<file path="config.mk">
export PLATFORM = asap7
export DESIGN_NAME = target_frame_encode
export DESIGN_NICKNAME = d
export VERILOG_FILES = /design/src/rtl/target_frame_encode_pkg.sv /design/src/rtl/target_frame_encode_lfsr16.sv /design/src/rtl/target_frame_encode.sv
export SDC_FILE = /design/constraint.sdc
export NUM_CORES = 1
export LEC_CHECK = 0
export ABC_AREA = 1
export BUFFER_PORTS_ARGS = -buffer_cell BUFx2_ASAP7_75t_R
export CORE_AREA = 1 1 12.9 13.1
export CORNER = TC
export CTS_CLUSTER_DIAMETER = 40
export CTS_CLUSTER_SIZE = 40
export DETAILED_ROUTE_END_ITERATION = 8
export DIE_AREA = 0 0 13.9 14.1
export GPL_TIMING_DRIVEN = 1
export PLACE_DENSITY = 0.63
export SYNTH_ARGS = -nofsm -noshare
export SYNTH_HDL_FRONTEND = slang
export SYNTH_SLANG_ARGS = --single-unit
</file>
<file path="constraint.sdc">
# times in ps, capacitances in fF
create_clock -name clk -period 360 [get_ports clk]
set_input_delay 18 -clock clk [delete_from_list [all_inputs] [get_ports clk]]
set_output_delay 18 -clock clk [all_outputs]
set_load 1 [all_outputs]
</file>
<file path="src/rtl/target_frame_encode_pkg.sv">
// Shared widths, FSM encoding, frame configuration record and LFSR constants
// for the target frame encoder.
package target_frame_encode_pkg;

  localparam int          FRAME_LEN_DEF = 1024;
  localparam int          ADDR_W        = 10;
  localparam int          DENS_W        = 8;
  localparam logic [15:0] LFSR_SEED_DEF = 16'hACE1;
  // Taps 16,14,13,11 expressed as bit positions 15,13,12,10
  localparam logic [15:0] LFSR_TAPS     = 16'hB400;

  typedef enum logic [1:0] {
    ST_IDLE   = 2'd0,
    ST_RUN    = 2'd1,
    ST_FINISH = 2'd2
  } state_t;

  typedef struct packed {
    logic [ADDR_W-1:0] tgt_start;
    logic [ADDR_W-1:0] tgt_end;
    logic [DENS_W-1:0] dens_tgt;
    logic [DENS_W-1:0] dens_bg;
  } cfg_t;

  function automatic logic [15:0] lfsr_next(input logic [15:0] q);
    return {q[14:0], ^(q & LFSR_TAPS)};
  endfunction

endpackage

</file>
<file path="src/rtl/target_frame_encode_lfsr16.sv">
// 16-bit Fibonacci LFSR, shifts left; reset and load both restore the seed,
// load wins over step.
module frame_lfsr16
  import target_frame_encode_pkg::*;
(
  input  logic        clk,
  input  logic        reset,
  input  logic        load,
  input  logic        step,
  input  logic [15:0] seed,
  output logic [15:0] q
);

  logic [15:0] r_q;

  always_ff @(posedge clk) begin
    if (reset || load) begin
      r_q <= seed;
    end else if (step) begin
      r_q <= lfsr_next(r_q);
    end
  end

  assign q = r_q;

endmodule

</file>
<file path="src/rtl/target_frame_encode.sv">
// Serial frame generator: one bit per synclk strobe, registered (valid one clk after strobe).
// TGT_ENC_DETERMINISTIC_EN: bits = in-target-region, no LFSR, densities ignored.
module target_frame_encode
  import target_frame_encode_pkg::*;
#(
  parameter int          FRAME_LEN = FRAME_LEN_DEF,
  parameter logic [15:0] LFSR_SEED = LFSR_SEED_DEF
) (
  input  logic              clk,
  input  logic              reset,
  input  logic              start,
  input  logic              synclk,
  input  logic [ADDR_W-1:0] tgt_start_addr,
  input  logic [ADDR_W-1:0] tgt_end_addr,
  input  logic [DENS_W-1:0] dens_tgt,
  input  logic [DENS_W-1:0] dens_bg,
  output logic              bits,
  output logic [ADDR_W-1:0] addr,
  output logic              valid,
  output logic              busy,
  output logic              done
);

  localparam logic [ADDR_W-1:0] LAST_ADDR = ADDR_W'(FRAME_LEN - 1);

  state_t            r_state;
  state_t            w_state_nxt;
  cfg_t              r_cfg;
  logic [ADDR_W-1:0] r_cnt;
  logic              r_bits;
  logic [ADDR_W-1:0] r_addr;
  logic              r_valid;
  logic              r_busy;
  logic              r_done;

  logic w_accept;
  logic w_strobe;
  logic w_in_region;
  logic w_bit;

  assign w_accept = (r_state == ST_IDLE) && start;
  assign w_strobe = (r_state == ST_RUN) && synclk;
  // Counter never passes FRAME_LEN-1, so an oversized end clips on its own and
  // start > end can never match.
  assign w_in_region = (r_cnt >= r_cfg.tgt_start) && (r_cnt <= r_cfg.tgt_end);

`ifdef TGT_ENC_DETERMINISTIC_EN
  logic w_unused_dens;
  assign w_unused_dens = ^{r_cfg.dens_tgt, r_cfg.dens_bg};
  assign w_bit         = w_in_region;
`else
  logic [15:0]       w_lfsr_q;
  logic [DENS_W-1:0] w_dens;
  logic              w_unused_lfsr_hi;

  frame_lfsr16 u_lfsr (
    .clk   (clk),
    .reset (reset),
    .load  (w_accept),
    .step  (w_strobe),
    .seed  (LFSR_SEED),
    .q     (w_lfsr_q)
  );

  assign w_unused_lfsr_hi = ^w_lfsr_q[15:8];
  assign w_dens = w_in_region ? r_cfg.dens_tgt : r_cfg.dens_bg;
  assign w_bit  = (w_dens == 8'hFF) || (w_lfsr_q[7:0] < w_dens);
`endif

  always_comb begin
    w_state_nxt = r_state;
    case (r_state)
      ST_IDLE:   if (start) w_state_nxt = ST_RUN;
      ST_RUN:    if (w_strobe && (r_cnt == LAST_ADDR)) w_state_nxt = ST_FINISH;
      ST_FINISH: w_state_nxt = ST_IDLE;
      default:   w_state_nxt = ST_IDLE;
    endcase
  end

  always_ff @(posedge clk) begin
    if (reset) r_state <= ST_IDLE;
    else       r_state <= w_state_nxt;
  end

  always_ff @(posedge clk) begin
    if (reset) begin
      r_cfg   <= '0;
      r_cnt   <= '0;
      r_bits  <= 1'b0;
      r_addr  <= '0;
      r_valid <= 1'b0;
      r_busy  <= 1'b0;
      r_done  <= 1'b0;
    end else begin
      r_valid <= w_strobe;
      r_done  <= (r_state == ST_FINISH);
      if (w_accept) begin
        r_cfg <= '{tgt_start: tgt_start_addr, tgt_end: tgt_end_addr,
                   dens_tgt: dens_tgt, dens_bg: dens_bg};
        r_cnt <= '0;
      end
      if (w_strobe) begin
        r_bits <= w_bit;
        r_addr <= r_cnt;
        r_cnt  <= r_cnt + 1'b1;
      end
      // busy falls the cycle after done unless a back-to-back start arrives then
      if (w_accept)    r_busy <= 1'b1;
      else if (r_done) r_busy <= 1'b0;
    end
  end

  assign bits  = r_bits;
  assign addr  = r_addr;
  assign valid = r_valid;
  assign busy  = r_busy;
  assign done  = r_done;

endmodule

</file>
==> results by group, run 1 <==
Clock tree
  – Deepest clock path buffer count: 2
  – CTS tree: done
  – CTS Sinks: between 70 and 80
  – Register clock-pin slew on the reported worst setup and hold paths: 26 ps
  – Clock Latency Late Sink: 66 ps
  – Root Buffer: BUFx4
  – CTS Buf Count: 9
  – H-tree levels: 3

STA
  – Final period utilization: 101%
  – Final slew viol count: 0
  – Final Skew: roughly 4.6 ps
  – Final min period: 365 ps
  – Final WS setup: -5.25 ps
  – Slew headroom: 64.7%
  – Final Setup Violations: 1
  – Hold_ws: 4.56 ps
  – Maximum clock frequency: 2.74 GHz
  – Least-Margin Pin Slew: 113 ps
  – RSZ-0062 raised after global routing: yes
  – Final Hold Fails: 0
  – Fin Setup TNS: -5.25 ps

Min path
  – Hold depth: 4
  – Worst min path class: primary input to flip-flop

Place
  – DP Wirelength: 877 um
  – Dpl ws: -14.0 ps
  – Port bufs: 53
  – Placer Congestion: between 0.5 and 0.6
  – Dpl cells: 649

Routing
  – DRT Pass-1 Iters: 3
  – Total number of vias: 4705
  – Post-route ant nets: 0
  – First-iteration detailed-routing DRC count: 79
  – Routed WL per cell: 1.58 um
  – Total Wirelength: 1230 um
  – Post-DR vias/cell: 6.06
  – # DRC: 0

Finish
  – Ratio of cells with drive above 1 in the final layout: 44.7%
  – Cell Count, Final, Fillers Out: ~800
  – Layout area overhead: 32.7%
  – Nets: 724
  – Ant diodes: 0

Floorplan
  – Initial Util: 44.4%
  – Die area: 196 sq um
  – Std cell rows: 44
  – CORE AREA: ~140 sq um
  – Boundary pin count: 54
  – Die span in y: approximately 14 um
  – Die W: 13.9 um

Synth
  – Top FF cell, synth: DFFHQNx1
  – Count leader, synth: INVx1
  – Seq/Total Area, Yosys: 36.4%
  – FF+latch count, synth: between 70 and 80
  – Distinct cells, synth: 31
  – Synth top area cells: DFFHQNx1, AO22x1, INVx1
  – Fraction of registers with async set/reset: 0%
  – Ys Warns: 1
  – Top cell type's share of synthesized area: 36.4%
  – Top post-synthesis cells by count: INVx1, DFFHQNx1, AO22x1
  – Cell Area, Synth: 62.4 sq um
  – Largest area contributor in the netlist: DFFHQNx1
  – Post-Syn Instances: 491
  – Avg Cell Area, Syn: 0.127 sq um
  – Synthesized Nets: between 500 and 600

Outcome
  – Status: complete, but fails checks
  – Failing checks: negative setup slack

Setup path
  – Critical Path Most Common Cell: NOR2x1
  – Crit end category: flip-flop
  – Crit path required time: roughly 410 ps
  – Top delay family on crit path: simple AND/OR/NAND/NOR gates
  – Worst r2r path cells: 15
  – Crit path largest cell delay: 72 ps
  – Critical path's slowest cell: DFFHQNx1
  – Cell depth of the worst setup path: 15
  – Crit-path max FO: 4
  – Crit path cell chain: XOR2x1 -> NOR2x1 -> AND2x4 -> INVx3 -> NOR2x1 -> INVx2 -> OAI21x1 -> BUFx6f -> NAND3x1 -> AOI21x1 -> NOR2x1 -> NOR2x1 -> AOI21x1 -> OAI21x1 -> AOI21x1
  – Critical path class: flip-flop to flip-flop
  – Bufs and invs on worst path: 3
  – Worst Path Arrival: about 420 ps
  – Setup crit start kind: flip-flop

Power and ir drop
  – P_sw: between 200 and 250 uW
  – Pwr per Cell Area: approximately 8500 nW/um^2
  – Clk pwr share: 30.8%
  – Leak: 77.0 nW
  – Comb power frac: between 20% and 30%
  – Switching share of power: between 20% and 30%
  – Internal: 494 uW
  – Seq pwr share: 40.7%
  – Worst VDD drop: 2690 uV

Job
  – Max cap viols: 0

Global routing
  – Total grt overflow: 0
  – First-pass GRT wire length: just over 2000 um
  – Pin count of the biggest net entering global routing: 48
  – Total GRT Usage: 8.13%
  – Vias in the first global route: 4549
final cells by class:
class | instances | area [sq um]
fill | 756 | 57.6
multi-input combinational | 296 | 34.9
sequential | 78 | 22.7
timing repair buffer | 202 | 16.0
inverter | 97 | 4.34
tap | 88 | 2.57
clock buffer | 14 | 2.19
clock inverter | 2 | 0.175
logic make-up (layout without fill, tap and decap cells):
kind of cell               count (synthesis)  after routing  share of synthesized area [%]
xor gates and xnor gates                  18             18                           4.72
buffers and inverters                    117            315                           9.62
DFF                                       78             78                           36.4
adders and majority gates                  2              2                          0.420
AOI/OAI and AO/OA                        165            165                           30.2
and+or+nand+nor                          111            111                           18.7
path summary, 6_finish.rpt:
| path | from | to | slack (ps) |
|---|---|---|---|
| worst max-delay path | r_cnt[9]$_SDFFE_PP0P_ | bits$_SDFFE_PP0P_ | -5 |
| worst min-delay path | dens_bg[1] | r_cfg[1]$_SDFFE_PP0P_ | 5 |
| worst max register to register | r_cnt[9]$_SDFFE_PP0P_ | bits$_SDFFE_PP0P_ | -5 |
| worst min register to register | u_lfsr.q[14]$_SDFFE_PP0P_ | u_lfsr.q[15]$_SDFFE_PP1P_ | 51 |
sequential cells by signal, summed over array words and instances (netlist names):
signal	flops
addr	10
bits	1
busy	1
done	1
r_cfg	36
r_cnt	10
r_state	2
u_lfsr.q	16
valid	1
stage by stage:
stage	total power, mW	util [%]	cell area (sq um)
6_report	0.705	59.0	82.9
5_1_grt	0.729	59.0	82.9
4_1_cts	0.698	57.2	80.4
3_5_place_dp	0.465	50.5	71.0
3_3_place_gp	0.464	50.5	71.0
2_1_floorplan	0.432	-	62.7
placed cells by master, fill, tap and decap left out, types with 2 or more instances in the layout:
| cell | n |
|---|---|
| AND2x2 | 9 |
| AND3x1 | 8 |
| AND3x2 | 3 |
| AND4x1 | 2 |
| AO21x1 | 24 |
| AO22x1 | 44 |
| AOI21x1 | 31 |
| AOI22x1 | 2 |
| BUFx2 | 157 |
| BUFx24 | 2 |
| BUFx3 | 36 |
| BUFx4 | 9 |
| BUFx6f | 10 |
| DFFHQNx1 | 78 |
| INVx1 | 92 |
| INVx2 | 3 |
| INVx3 | 3 |
| MAJx2 | 2 |
| NAND2x1 | 32 |
| NAND2x2 | 4 |
| NAND3x1 | 12 |
| NAND3x2 | 8 |
| NOR2x1 | 27 |
| NOR2x2 | 2 |
| NOR3x1 | 2 |
| OA211x2 | 12 |
| OA21x2 | 30 |
| OAI21x1 | 21 |
| XNOR2x2 | 6 |
| XOR2x1 | 4 |
| XOR2x2 | 8 |
per-layer routing:
metal	share of wire, %	track usage, %	routed length (um)
M5	3.1	2.42	38
M7	0	0	0
M6	0	0	0
M2	40	16.9	490
M3	51	17.0	633
M4	5.4	3.10	67
power by group through the flow:
stage / Clock (mW) / Sequential (mW) / Combinational, mW
after floorplan: 0 / 0.297 / 0.135
after global placement: 0 / 0.298 / 0.166
after detailed placement: 0 / 0.298 / 0.167
after CTS: 0.220 / 0.287 / 0.191
after global routing: 0.229 / 0.288 / 0.211
final: 0.218 / 0.287 / 0.200
worst min-delay path: cells and delay by family:
kind / cells / cell delay, ps
buf+inv: 3 / 49
compound gates: 1 / 18
timing repair:
| item | in CTS | in global routing |
|---|---|---|
| pin swaps | 2 | 9 |
| cloned | 1 | 0 |
| hold buffers | 82 | 21 |
| setup buffers | 5 | 3 |
| resized for setup | 7 | 12 |
| hold endpoints to repair | 39 | 21 |
| setup endpoints to repair | 2 | 2 |
(Power assumes the default switching activity.)
==> run 2: changes to the inputs <==
--- a/config.mk
+++ b/config.mk
@@ -14,7 +14,7 @@
 export DETAILED_ROUTE_END_ITERATION = 8
 export DIE_AREA = 0 0 13.9 14.1
 export GPL_TIMING_DRIVEN = 1
-export PLACE_DENSITY = 0.63
+export PLACE_DENSITY = 0.61
 export SYNTH_ARGS = -nofsm -noshare
 export SYNTH_HDL_FRONTEND = slang
 export SYNTH_SLANG_ARGS = --single-unit
==> constraint.sdc (replaced) <==
# times in ps, capacitances in fF
create_clock -name clk -period 380 [get_ports clk]
set_input_delay 19 -clock clk [delete_from_list [all_inputs] [get_ports clk]]
set_output_delay 19 -clock clk [all_outputs]
set_load 1 [all_outputs]
==> run 2 against run 1 <==
  * First-iteration DRC count fell by 32%
  * Largest power group unchanged
  * Power up 0.62%
  * Sequential share of layout area increased by 0.61 points
  * Via count shrank 1.6%
  * The flow now finishes without violations
  * Die area did not move
  * Clock power up 17%
  * Final area is 2.0% lower
==> results by group, run 2 (synthesis gave the netlist of run 1 again) <==
Outcome
  – Status: finished, final reports clean

STA
  – RSZ-0062 raised after global routing: yes
  – Final Setup Violations: 0 (-1)
  – Least-Margin Pin Slew: 124 ps (+11.3 ps)
  – Maximum clock frequency: 2.71 GHz (-1.1%)
  – Final slew viol count: 0 (unchanged)
  – Slew headroom: 61.1% (-3.5 points)
  – Final period utilization: 97.1% (-4.3 points)
  – Final Skew: 4.33 ps (-0.290 ps)
  – Fin Setup TNS: 0 ps (+5.25 ps)
  – Final min period: 369 ps (+3.88 ps)
  – Final Hold Fails: 0 (unchanged)

Clock tree
  – H-tree levels: 3 (unchanged)
  – Root Buffer: BUFx4
  – CTS Buf Count: 9 (unchanged)
  – Register clock-pin slew on the reported worst setup and hold paths: 26 ps (about the same)
  – CTS Sinks: 78 (unchanged)
  – Clock Latency Late Sink: 65 ps (about the same)
  – CTS tree: done
  – Deepest clock path buffer count: 2 (unchanged)

Finish
  – Post-route cell area: 81.2 sq um (-2.0%)
  – Ratio of cells with drive above 1 in the final layout: 42.0% (-2.7 points)
  – Largest register FFs: 36 (unchanged)
  – Biggest register: r_cfg
  – Fillers: 764 (+1.1%)
  – Ant diodes: 0 (unchanged)
  – Storage cell area: 22.8 sq um (+0.13%)
  – Fin util: 57.8% (-1.2 points)
  – Nets: 694 (-4.1%)
  – Layout area overhead: 30.0%
  – Commonest non-fill, non-tap cell in the layout: BUFx2
  – Area of the multi-input gates: 34.8 sq um (-0.33%)
  – Cell Count, Final, Fillers Out: 747 (-3.9%)
  – Most frequent cells in the layout: BUFx2, INVx1, DFFHQNx1

Global routing
  – Pin count of the biggest net entering global routing: 39 (-19%)
  – Total GRT Usage: 8.04% (-0.094 points)
  – Vias in the first global route: 4500 (-1.1%)
  – First-pass GRT wire length: 2030 um (-0.88%)
  – Total grt overflow: 0 (unchanged)

Setup path
  – Reg-to-reg endpoint: bits$_SDFFE_PP0P_
  – Critical path class: flip-flop to flip-flop
  – Reg2reg start: r_cnt[4]$_SDFFE_PP0P_
  – Setup crit start kind: flip-flop
  – Worst Path Arrival: 422 ps (+3 ps)
  – Crit end category: flip-flop
  – Critical path's slowest cell: DFFHQNx1
  – Crit path largest cell delay: 69 ps (-3 ps)
  – Worst r2r path cells: 14 (-1)
  – Crit path cell chain: XOR2x2 -> NOR2x1 -> NAND3x1 -> NOR2x2 -> INVx2 -> OAI21x1 -> BUFx10 -> NAND3x2 -> AOI21x1 -> NOR2x1 -> NOR2x1 -> AOI21x1 -> OAI21x1 -> AOI21x1
  – Bufs and invs on worst path: 2 (-1)
  – Crit-path max FO: 7 (+3)
  – Top delay family on crit path: simple AND/OR/NAND/NOR gates
  – Crit path required time: 432 ps (+19 ps)
  – R2R Setup Slk: 11 ps (+16 ps)

Routing
  – Routed WL per cell: 1.66 um (+4.9%)
  – DRT Pass-1 Iters: 4 (+1)
  – Total Wirelength: 1240 um (+0.81%)
  – Post-route ant nets: 0 (unchanged)
  – Post-DR vias/cell: 6.20 (+2.4%)
  – # DRC: 0 (unchanged)
  – Total number of vias: 4630 (-1.6%)
  – First-iteration detailed-routing DRC count: 54 (-32%)

Min path
  – Worst min path class: primary input to flip-flop
  – Hold EP: r_cfg[27]$_SDFFE_PP0P_
  – Hold depth: 4 (unchanged)
  – Worst hold start: tgt_start_addr[1]

Floorplan
  – Die span in y: 14.1 um (unchanged)
  – Initial Util: 44.4% (unchanged)
  – Die area: 196 sq um (unchanged)
  – CORE AREA: 140 sq um (unchanged)
  – Die W: 13.9 um (unchanged)
  – Std cell rows: 44 (unchanged)
  – Boundary pin count: 54 (unchanged)

Place
  – Port bufs: 53 (unchanged)
  – Placer Congestion: 0.544 (+4.5%)
  – DP Wirelength: 884 um (+0.78%)
  – Placed inst area: 69.5 sq um (-2.2%)
  – Dpl cells: 635 (-2.2%)

Power and ir drop
  – Worst VDD drop: 2430 uV (-9.6%)
  – Pwr Total: 710 uW (+0.62%)
  – Pwr per Cell Area: 8740 nW/um^2 (+2.7%)
  – Leak: 75.1 nW (-2.4%)

Job
  – Max cap viols: 0 (unchanged)
[run 2: cell count changes in the layout (fill, tap and decap cells not counted), sizes merged]
cell	change
BUF	-28
INV	-2
[run 2: worst max-delay path by stage]
stage                             end  slack, ps  cells past startpoint                   start
floorplan           bits$_SDFFE_PP0P_         10                     15   r_cnt[9]$_SDFFE_PP0P_
global placement    bits$_SDFFE_PP0P_          5                     15   r_cnt[9]$_SDFFE_PP0P_
detailed placement  bits$_SDFFE_PP0P_      -0.05                     15   r_cnt[9]$_SDFFE_PP0P_
CTS                 bits$_SDFFE_PP0P_          3                     15  r_cfg[24]$_SDFFE_PP0P_
global route        bits$_SDFFE_PP0P_         -2                     14   r_cnt[4]$_SDFFE_PP0P_
finish              bits$_SDFFE_PP0P_         11                     14   r_cnt[4]$_SDFFE_PP0P_
[run 2: repair_timing]
item	CTS	global route
gates cloned	0	2
hold buffers	77	2
setup endpoints to repair	1	1
gates resized for setup	0	16
pin swaps	0	18
setup buffers	1	14
hold endpoints to repair	39	2
[run 2: cell type report]
type | count | area share (%)
flip-flops and latches | 78 | 28.0
clock buffers | 16 | 3.77
inverters | 97 | 5.35
well taps | 88 | 3.16
repair buffers | 172 | 16.8
multi-input cells | 296 | 42.8
[run 2: worst register-to-register path, stage by stage (launching register included)]
cell      delay [ps]
DFFHQNx1          69
XOR2x2            43
NOR2x1            20
NAND3x1           26
NOR2x2            16
INVx2             10
OAI21x1           22
BUFx10            38
NAND3x2           25
AOI21x1           13
NOR2x1            16
NOR2x1            17
AOI21x1           17
OAI21x1           14
AOI21x1           12
[run 2: layer usage]
layer / up-vias / track usage, % / share of wire [%] / wire length [um]
M1: 1935 / - / - / -
M4: 47 / 2.08 / 5.8 / 72
M5: 0 / 3.02 / 3.5 / 44
M3: 175 / 16.2 / 50 / 619
M7: - / 0 / 0 / 0
M2: 2473 / 17.8 / 41 / 504
M6: 0 / 0 / 0 / 0
[run 2: power by group]
part           internal (mW)  switching [mW]
Clock                  0.165          0.0897
Sequential             0.262         0.00992
Combinational         0.0843          0.0986
[run 2: metrics by stage]
| stage | hold slack (ps) | setup slack [ps] |
|---|---|---|
| after floorplan | 26.1 | 9.58 |
| after detailed placement | 42.8 | -0.0497 |
| after global placement | 42.5 | 5.31 |
| after CTS | 1.42 | 3.50 |
| final | 3.74 | 10.9 |
| after global routing | 0.0170 | -1.88 |
==> run 3: changes to the inputs <==
--- a/config.mk
+++ b/config.mk
@@ -7,12 +7,12 @@
 export LEC_CHECK = 0
 export ABC_AREA = 1
 export BUFFER_PORTS_ARGS = -buffer_cell BUFx2_ASAP7_75t_R
-export CORE_AREA = 1 1 12.9 13.1
+export CORE_AREA = 1 1 13.6 12.5
 export CORNER = TC
 export CTS_CLUSTER_DIAMETER = 40
 export CTS_CLUSTER_SIZE = 40
 export DETAILED_ROUTE_END_ITERATION = 8
-export DIE_AREA = 0 0 13.9 14.1
+export DIE_AREA = 0 0 14.6 13.5
 export GPL_TIMING_DRIVEN = 1
 export PLACE_DENSITY = 0.61
 export SYNTH_ARGS = -nofsm -noshare
==> run 3 against run 2 <==
  * Sequential cell count stayed put
  * Cell count is 1.7% lower
  * Non-clock buffer count is 9 lower
  * Highest routed layer unchanged
  * Setup slack better by 0.93 ps
  * Clock power is 29% lower
  * Critical path depth is 1 higher
  * Count of clock-buffer cells in the layout is 3 lower
  * Combinational power is 7% lower
  * Critical endpoint unchanged
  * Sequential share of layout area is 1.0 points higher
  * Core utilization is 2.7 points lower
  * Final area is 3.5% lower
  * Hold slack worse by 0.23 ps
==> results by group, run 3 (synthesis gave the netlist of run 1 again) <==
Floorplan
  – Die span in y: 13.5 um (-4.3%)
  – Die area: 197 sq um (+0.57%)
  – Std cell rows: 42 (-4.5%)
  – Boundary pin count: 54 (unchanged)
  – CORE AREA: 142 sq um (+1.1%)
  – Initial Util: 44.0% (-0.49 points)
  – Die W: 14.6 um (+5.0%)

Job
  – Max cap viols: 0 (unchanged)

Min path
  – Worst min path class: primary input to flip-flop
  – Hold depth: 4 (unchanged)

Finish
  – Fillers: 771 (+0.92%)
  – Post-route cell area: 78.3 sq um (-3.5%)
  – Commonest non-fill, non-tap cell in the layout: BUFx2
  – Biggest register: r_cfg
  – Fin util: 55.1% (-2.7 points)
  – Nets: 685 (-1.3%)
  – Ratio of cells with drive above 1 in the final layout: 40.2% (-1.9 points)
  – Largest register FFs: 36 (unchanged)
  – Most frequent cells in the layout: BUFx2, INVx1, DFFHQNx1
  – Ant diodes: 0 (unchanged)
  – Layout area overhead: 25.4%

Place
  – Dpl ws: -3.70 ps (-3.65 ps)
  – Port bufs: 53 (unchanged)
  – Placer Congestion: 0.547 (+0.53%)
  – Placed inst area: 69.4 sq um (-0.13%)
  – DP Wirelength: 882 um (-0.25%)

Setup path
  – CP endpoint: bits$_SDFFE_PP0P_
  – Worst r2r path cells: 15 (+1)
  – R2R Setup Slk: 12 ps (about the same)
  – Reg2reg start: r_cnt[5]$_SDFFE_PP0P_
  – Critical path class: flip-flop to flip-flop
  – Crit-path max FO: 8 (+1)
  – Worst Path Arrival: 421 ps (about the same)
  – Reg-to-reg endpoint: bits$_SDFFE_PP0P_
  – Crit path required time: 433 ps (about the same)
  – Crit end category: flip-flop
  – Crit path from: r_cnt[5]$_SDFFE_PP0P_
  – Setup crit start kind: flip-flop

Clock tree
  – Clock Latency Late Sink: 65 ps (about the same)
  – CTS Sinks: 78 (unchanged)
  – CTS tree: done
  – H-tree levels: 3 (unchanged)
  – CTS Buf Count: 9 (unchanged)
  – Root Buffer: BUFx4
  – Deepest clock path buffer count: 2 (unchanged)
  – Register clock-pin slew on the reported worst setup and hold paths: 27 ps (about the same)

Power and ir drop
  – Pwr per Cell Area: 7950 nW/um^2 (-9.0%)
  – Seq pwr share: 43.7% (+5.4 points)
  – Worst VDD drop: 3770 uV (+55%)
  – Switching share of power: 30.9% (+3.0 points)
  – Comb power frac: 27.5% (+1.7 points)
  – Clk pwr share: 28.8% (-7.1 points)
  – Internal: 431 uW (-16%)
  – P_sw: 193 uW (-2.9%)
  – Leak: 70.6 nW (-6.0%)

Outcome
  – Status: finished, final reports clean

STA
  – Final period utilization: 96.9% (-0.25 points)
  – Slew headroom: 60.2% (-0.88 points)
  – Final Hold Fails: 0 (unchanged)
  – Final slew viol count: 0 (unchanged)
  – Final min period: 368 ps (-0.934 ps)
  – Maximum clock frequency: 2.72 GHz (+0.25%)
  – Final Skew: 4.58 ps (+0.247 ps)
  – Hold_ws: 3.51 ps (-0.229 ps)
  – Fin Setup TNS: 0 ps (unchanged)
  – Final WS setup: 11.8 ps (+0.934 ps)
  – Final Setup Violations: 0 (unchanged)
  – Least-Margin Pin Slew: 127 ps (+2.81 ps)

Routing
  – Routed WL per cell: 1.68 um (+1.3%)
  – Post-DR vias/cell: 6.21 (+0.25%)
  – DRT Pass-1 Iters: 3 (-1)
  – Total number of vias: 4561 (-1.5%)
  – First-iteration detailed-routing DRC count: 63 (+17%)
  – Total Wirelength: 1230 um (-0.48%)
  – Post-route ant nets: 0 (unchanged)
  – # DRC: 0 (unchanged)

Global routing
  – Total GRT Usage: 7.85% (-0.19 points)
  – Vias in the first global route: 4375 (-2.8%)
  – First-pass GRT wire length: 1990 um (-1.9%)
  – Total grt overflow: 0 (unchanged)
  – Pin count of the biggest net entering global routing: 48 (+23%)
[run 3: cell types whose count changed in the layout (fill, tap and decap cells not counted), moves of 2 or more]
| cell | delta |
|---|---|
| BUFx3 | -4 |
| BUFx6f | -4 |
| BUFx24 | -3 |
| NAND3x1 | +3 |
| NAND3x2 | -3 |
| NOR2x1 | +3 |
| NOR2x2 | -3 |
| INVx3 | +2 |
| NAND2x1 | +2 |
| NAND2x2 | -2 |
[run 3: routing by layer]
layer  share of wire, %  wire length [um]  vias to the layer above  GRT usage (%)
M7                    0                 0                        -              0
M6                    0                 0                        0              0
M5                  2.5                31                        0           1.78
M4                  6.8                84                       38           2.91
M3                   47               584                      168           15.5
M2                   43               534                     2434           18.0
M1                    -                 -                     1921              -
[run 3: power groups by stage]
stage | Clock [mW] | Combinational, mW | Sequential (mW)
floorplan | 0 | 0.125 | 0.281
global placement | 0 | 0.148 | 0.282
detailed placement | 0 | 0.149 | 0.282
CTS | 0.182 | 0.162 | 0.272
global route | 0.190 | 0.180 | 0.273
finish | 0.180 | 0.171 | 0.272
[run 3: what timing repair did]
| action | 4_1_cts | 5_1_grt |
|---|---|---|
| gates cloned | 0 | 1 |
| endpoints found under the hold margin | 39 | 2 |
| pin swaps | 0 | 4 |
| setup buffers | 1 | 5 |
| setup endpoints to repair | 1 | 1 |
| hold buffers | 77 | 2 |
| gates resized for setup | 0 | 10 |
[run 3: worst max-delay path: stages, from the launching register on]
cell and delay [ps]:
DFFHQNx1 68, BUFx3 29, INVx4 11, NAND2x1 13, AOI21x1 13, AOI21x1 20, INVx1 14, OAI21x1 16
AOI21x1 37, OAI21x1 37, AOI21x1 16, NOR2x1 15, NOR2x1 18, AOI21x1 17, OAI21x1 14, AOI21x1 12
[run 3: worst min path at each step]
stage | from | to
floorplan | dens_bg[0] | r_cfg[0]$_SDFFE_PP0P_
global placement | tgt_end_addr[2] | r_cfg[18]$_SDFFE_PP0P_
detailed placement | tgt_end_addr[2] | r_cfg[18]$_SDFFE_PP0P_
CTS | dens_tgt[1] | r_cfg[9]$_SDFFE_PP0P_
global route | dens_bg[1] | r_cfg[1]$_SDFFE_PP0P_
finish | tgt_end_addr[6] | r_cfg[22]$_SDFFE_PP0P_
[run 3: cell type report]
class	instances	area (sq um)	area share (%)
multi-input cells	296	34.1	43.5
inverters	97	4.39	5.60
clock buffers	13	1.75	2.23
repair buffers	163	12.6	16.1
flip-flops and latches	78	22.8	29.1
well taps	84	2.45	3.13
clock inverters	3	0.262	0.335
[run 3: through the flow]
step,power (mW),instances
3_3_place_gp,0.430,632
3_5_place_dp,0.431,632
6_report,0.623,734
4_1_cts,0.617,726
5_1_grt,0.643,734
2_1_floorplan,0.407,491
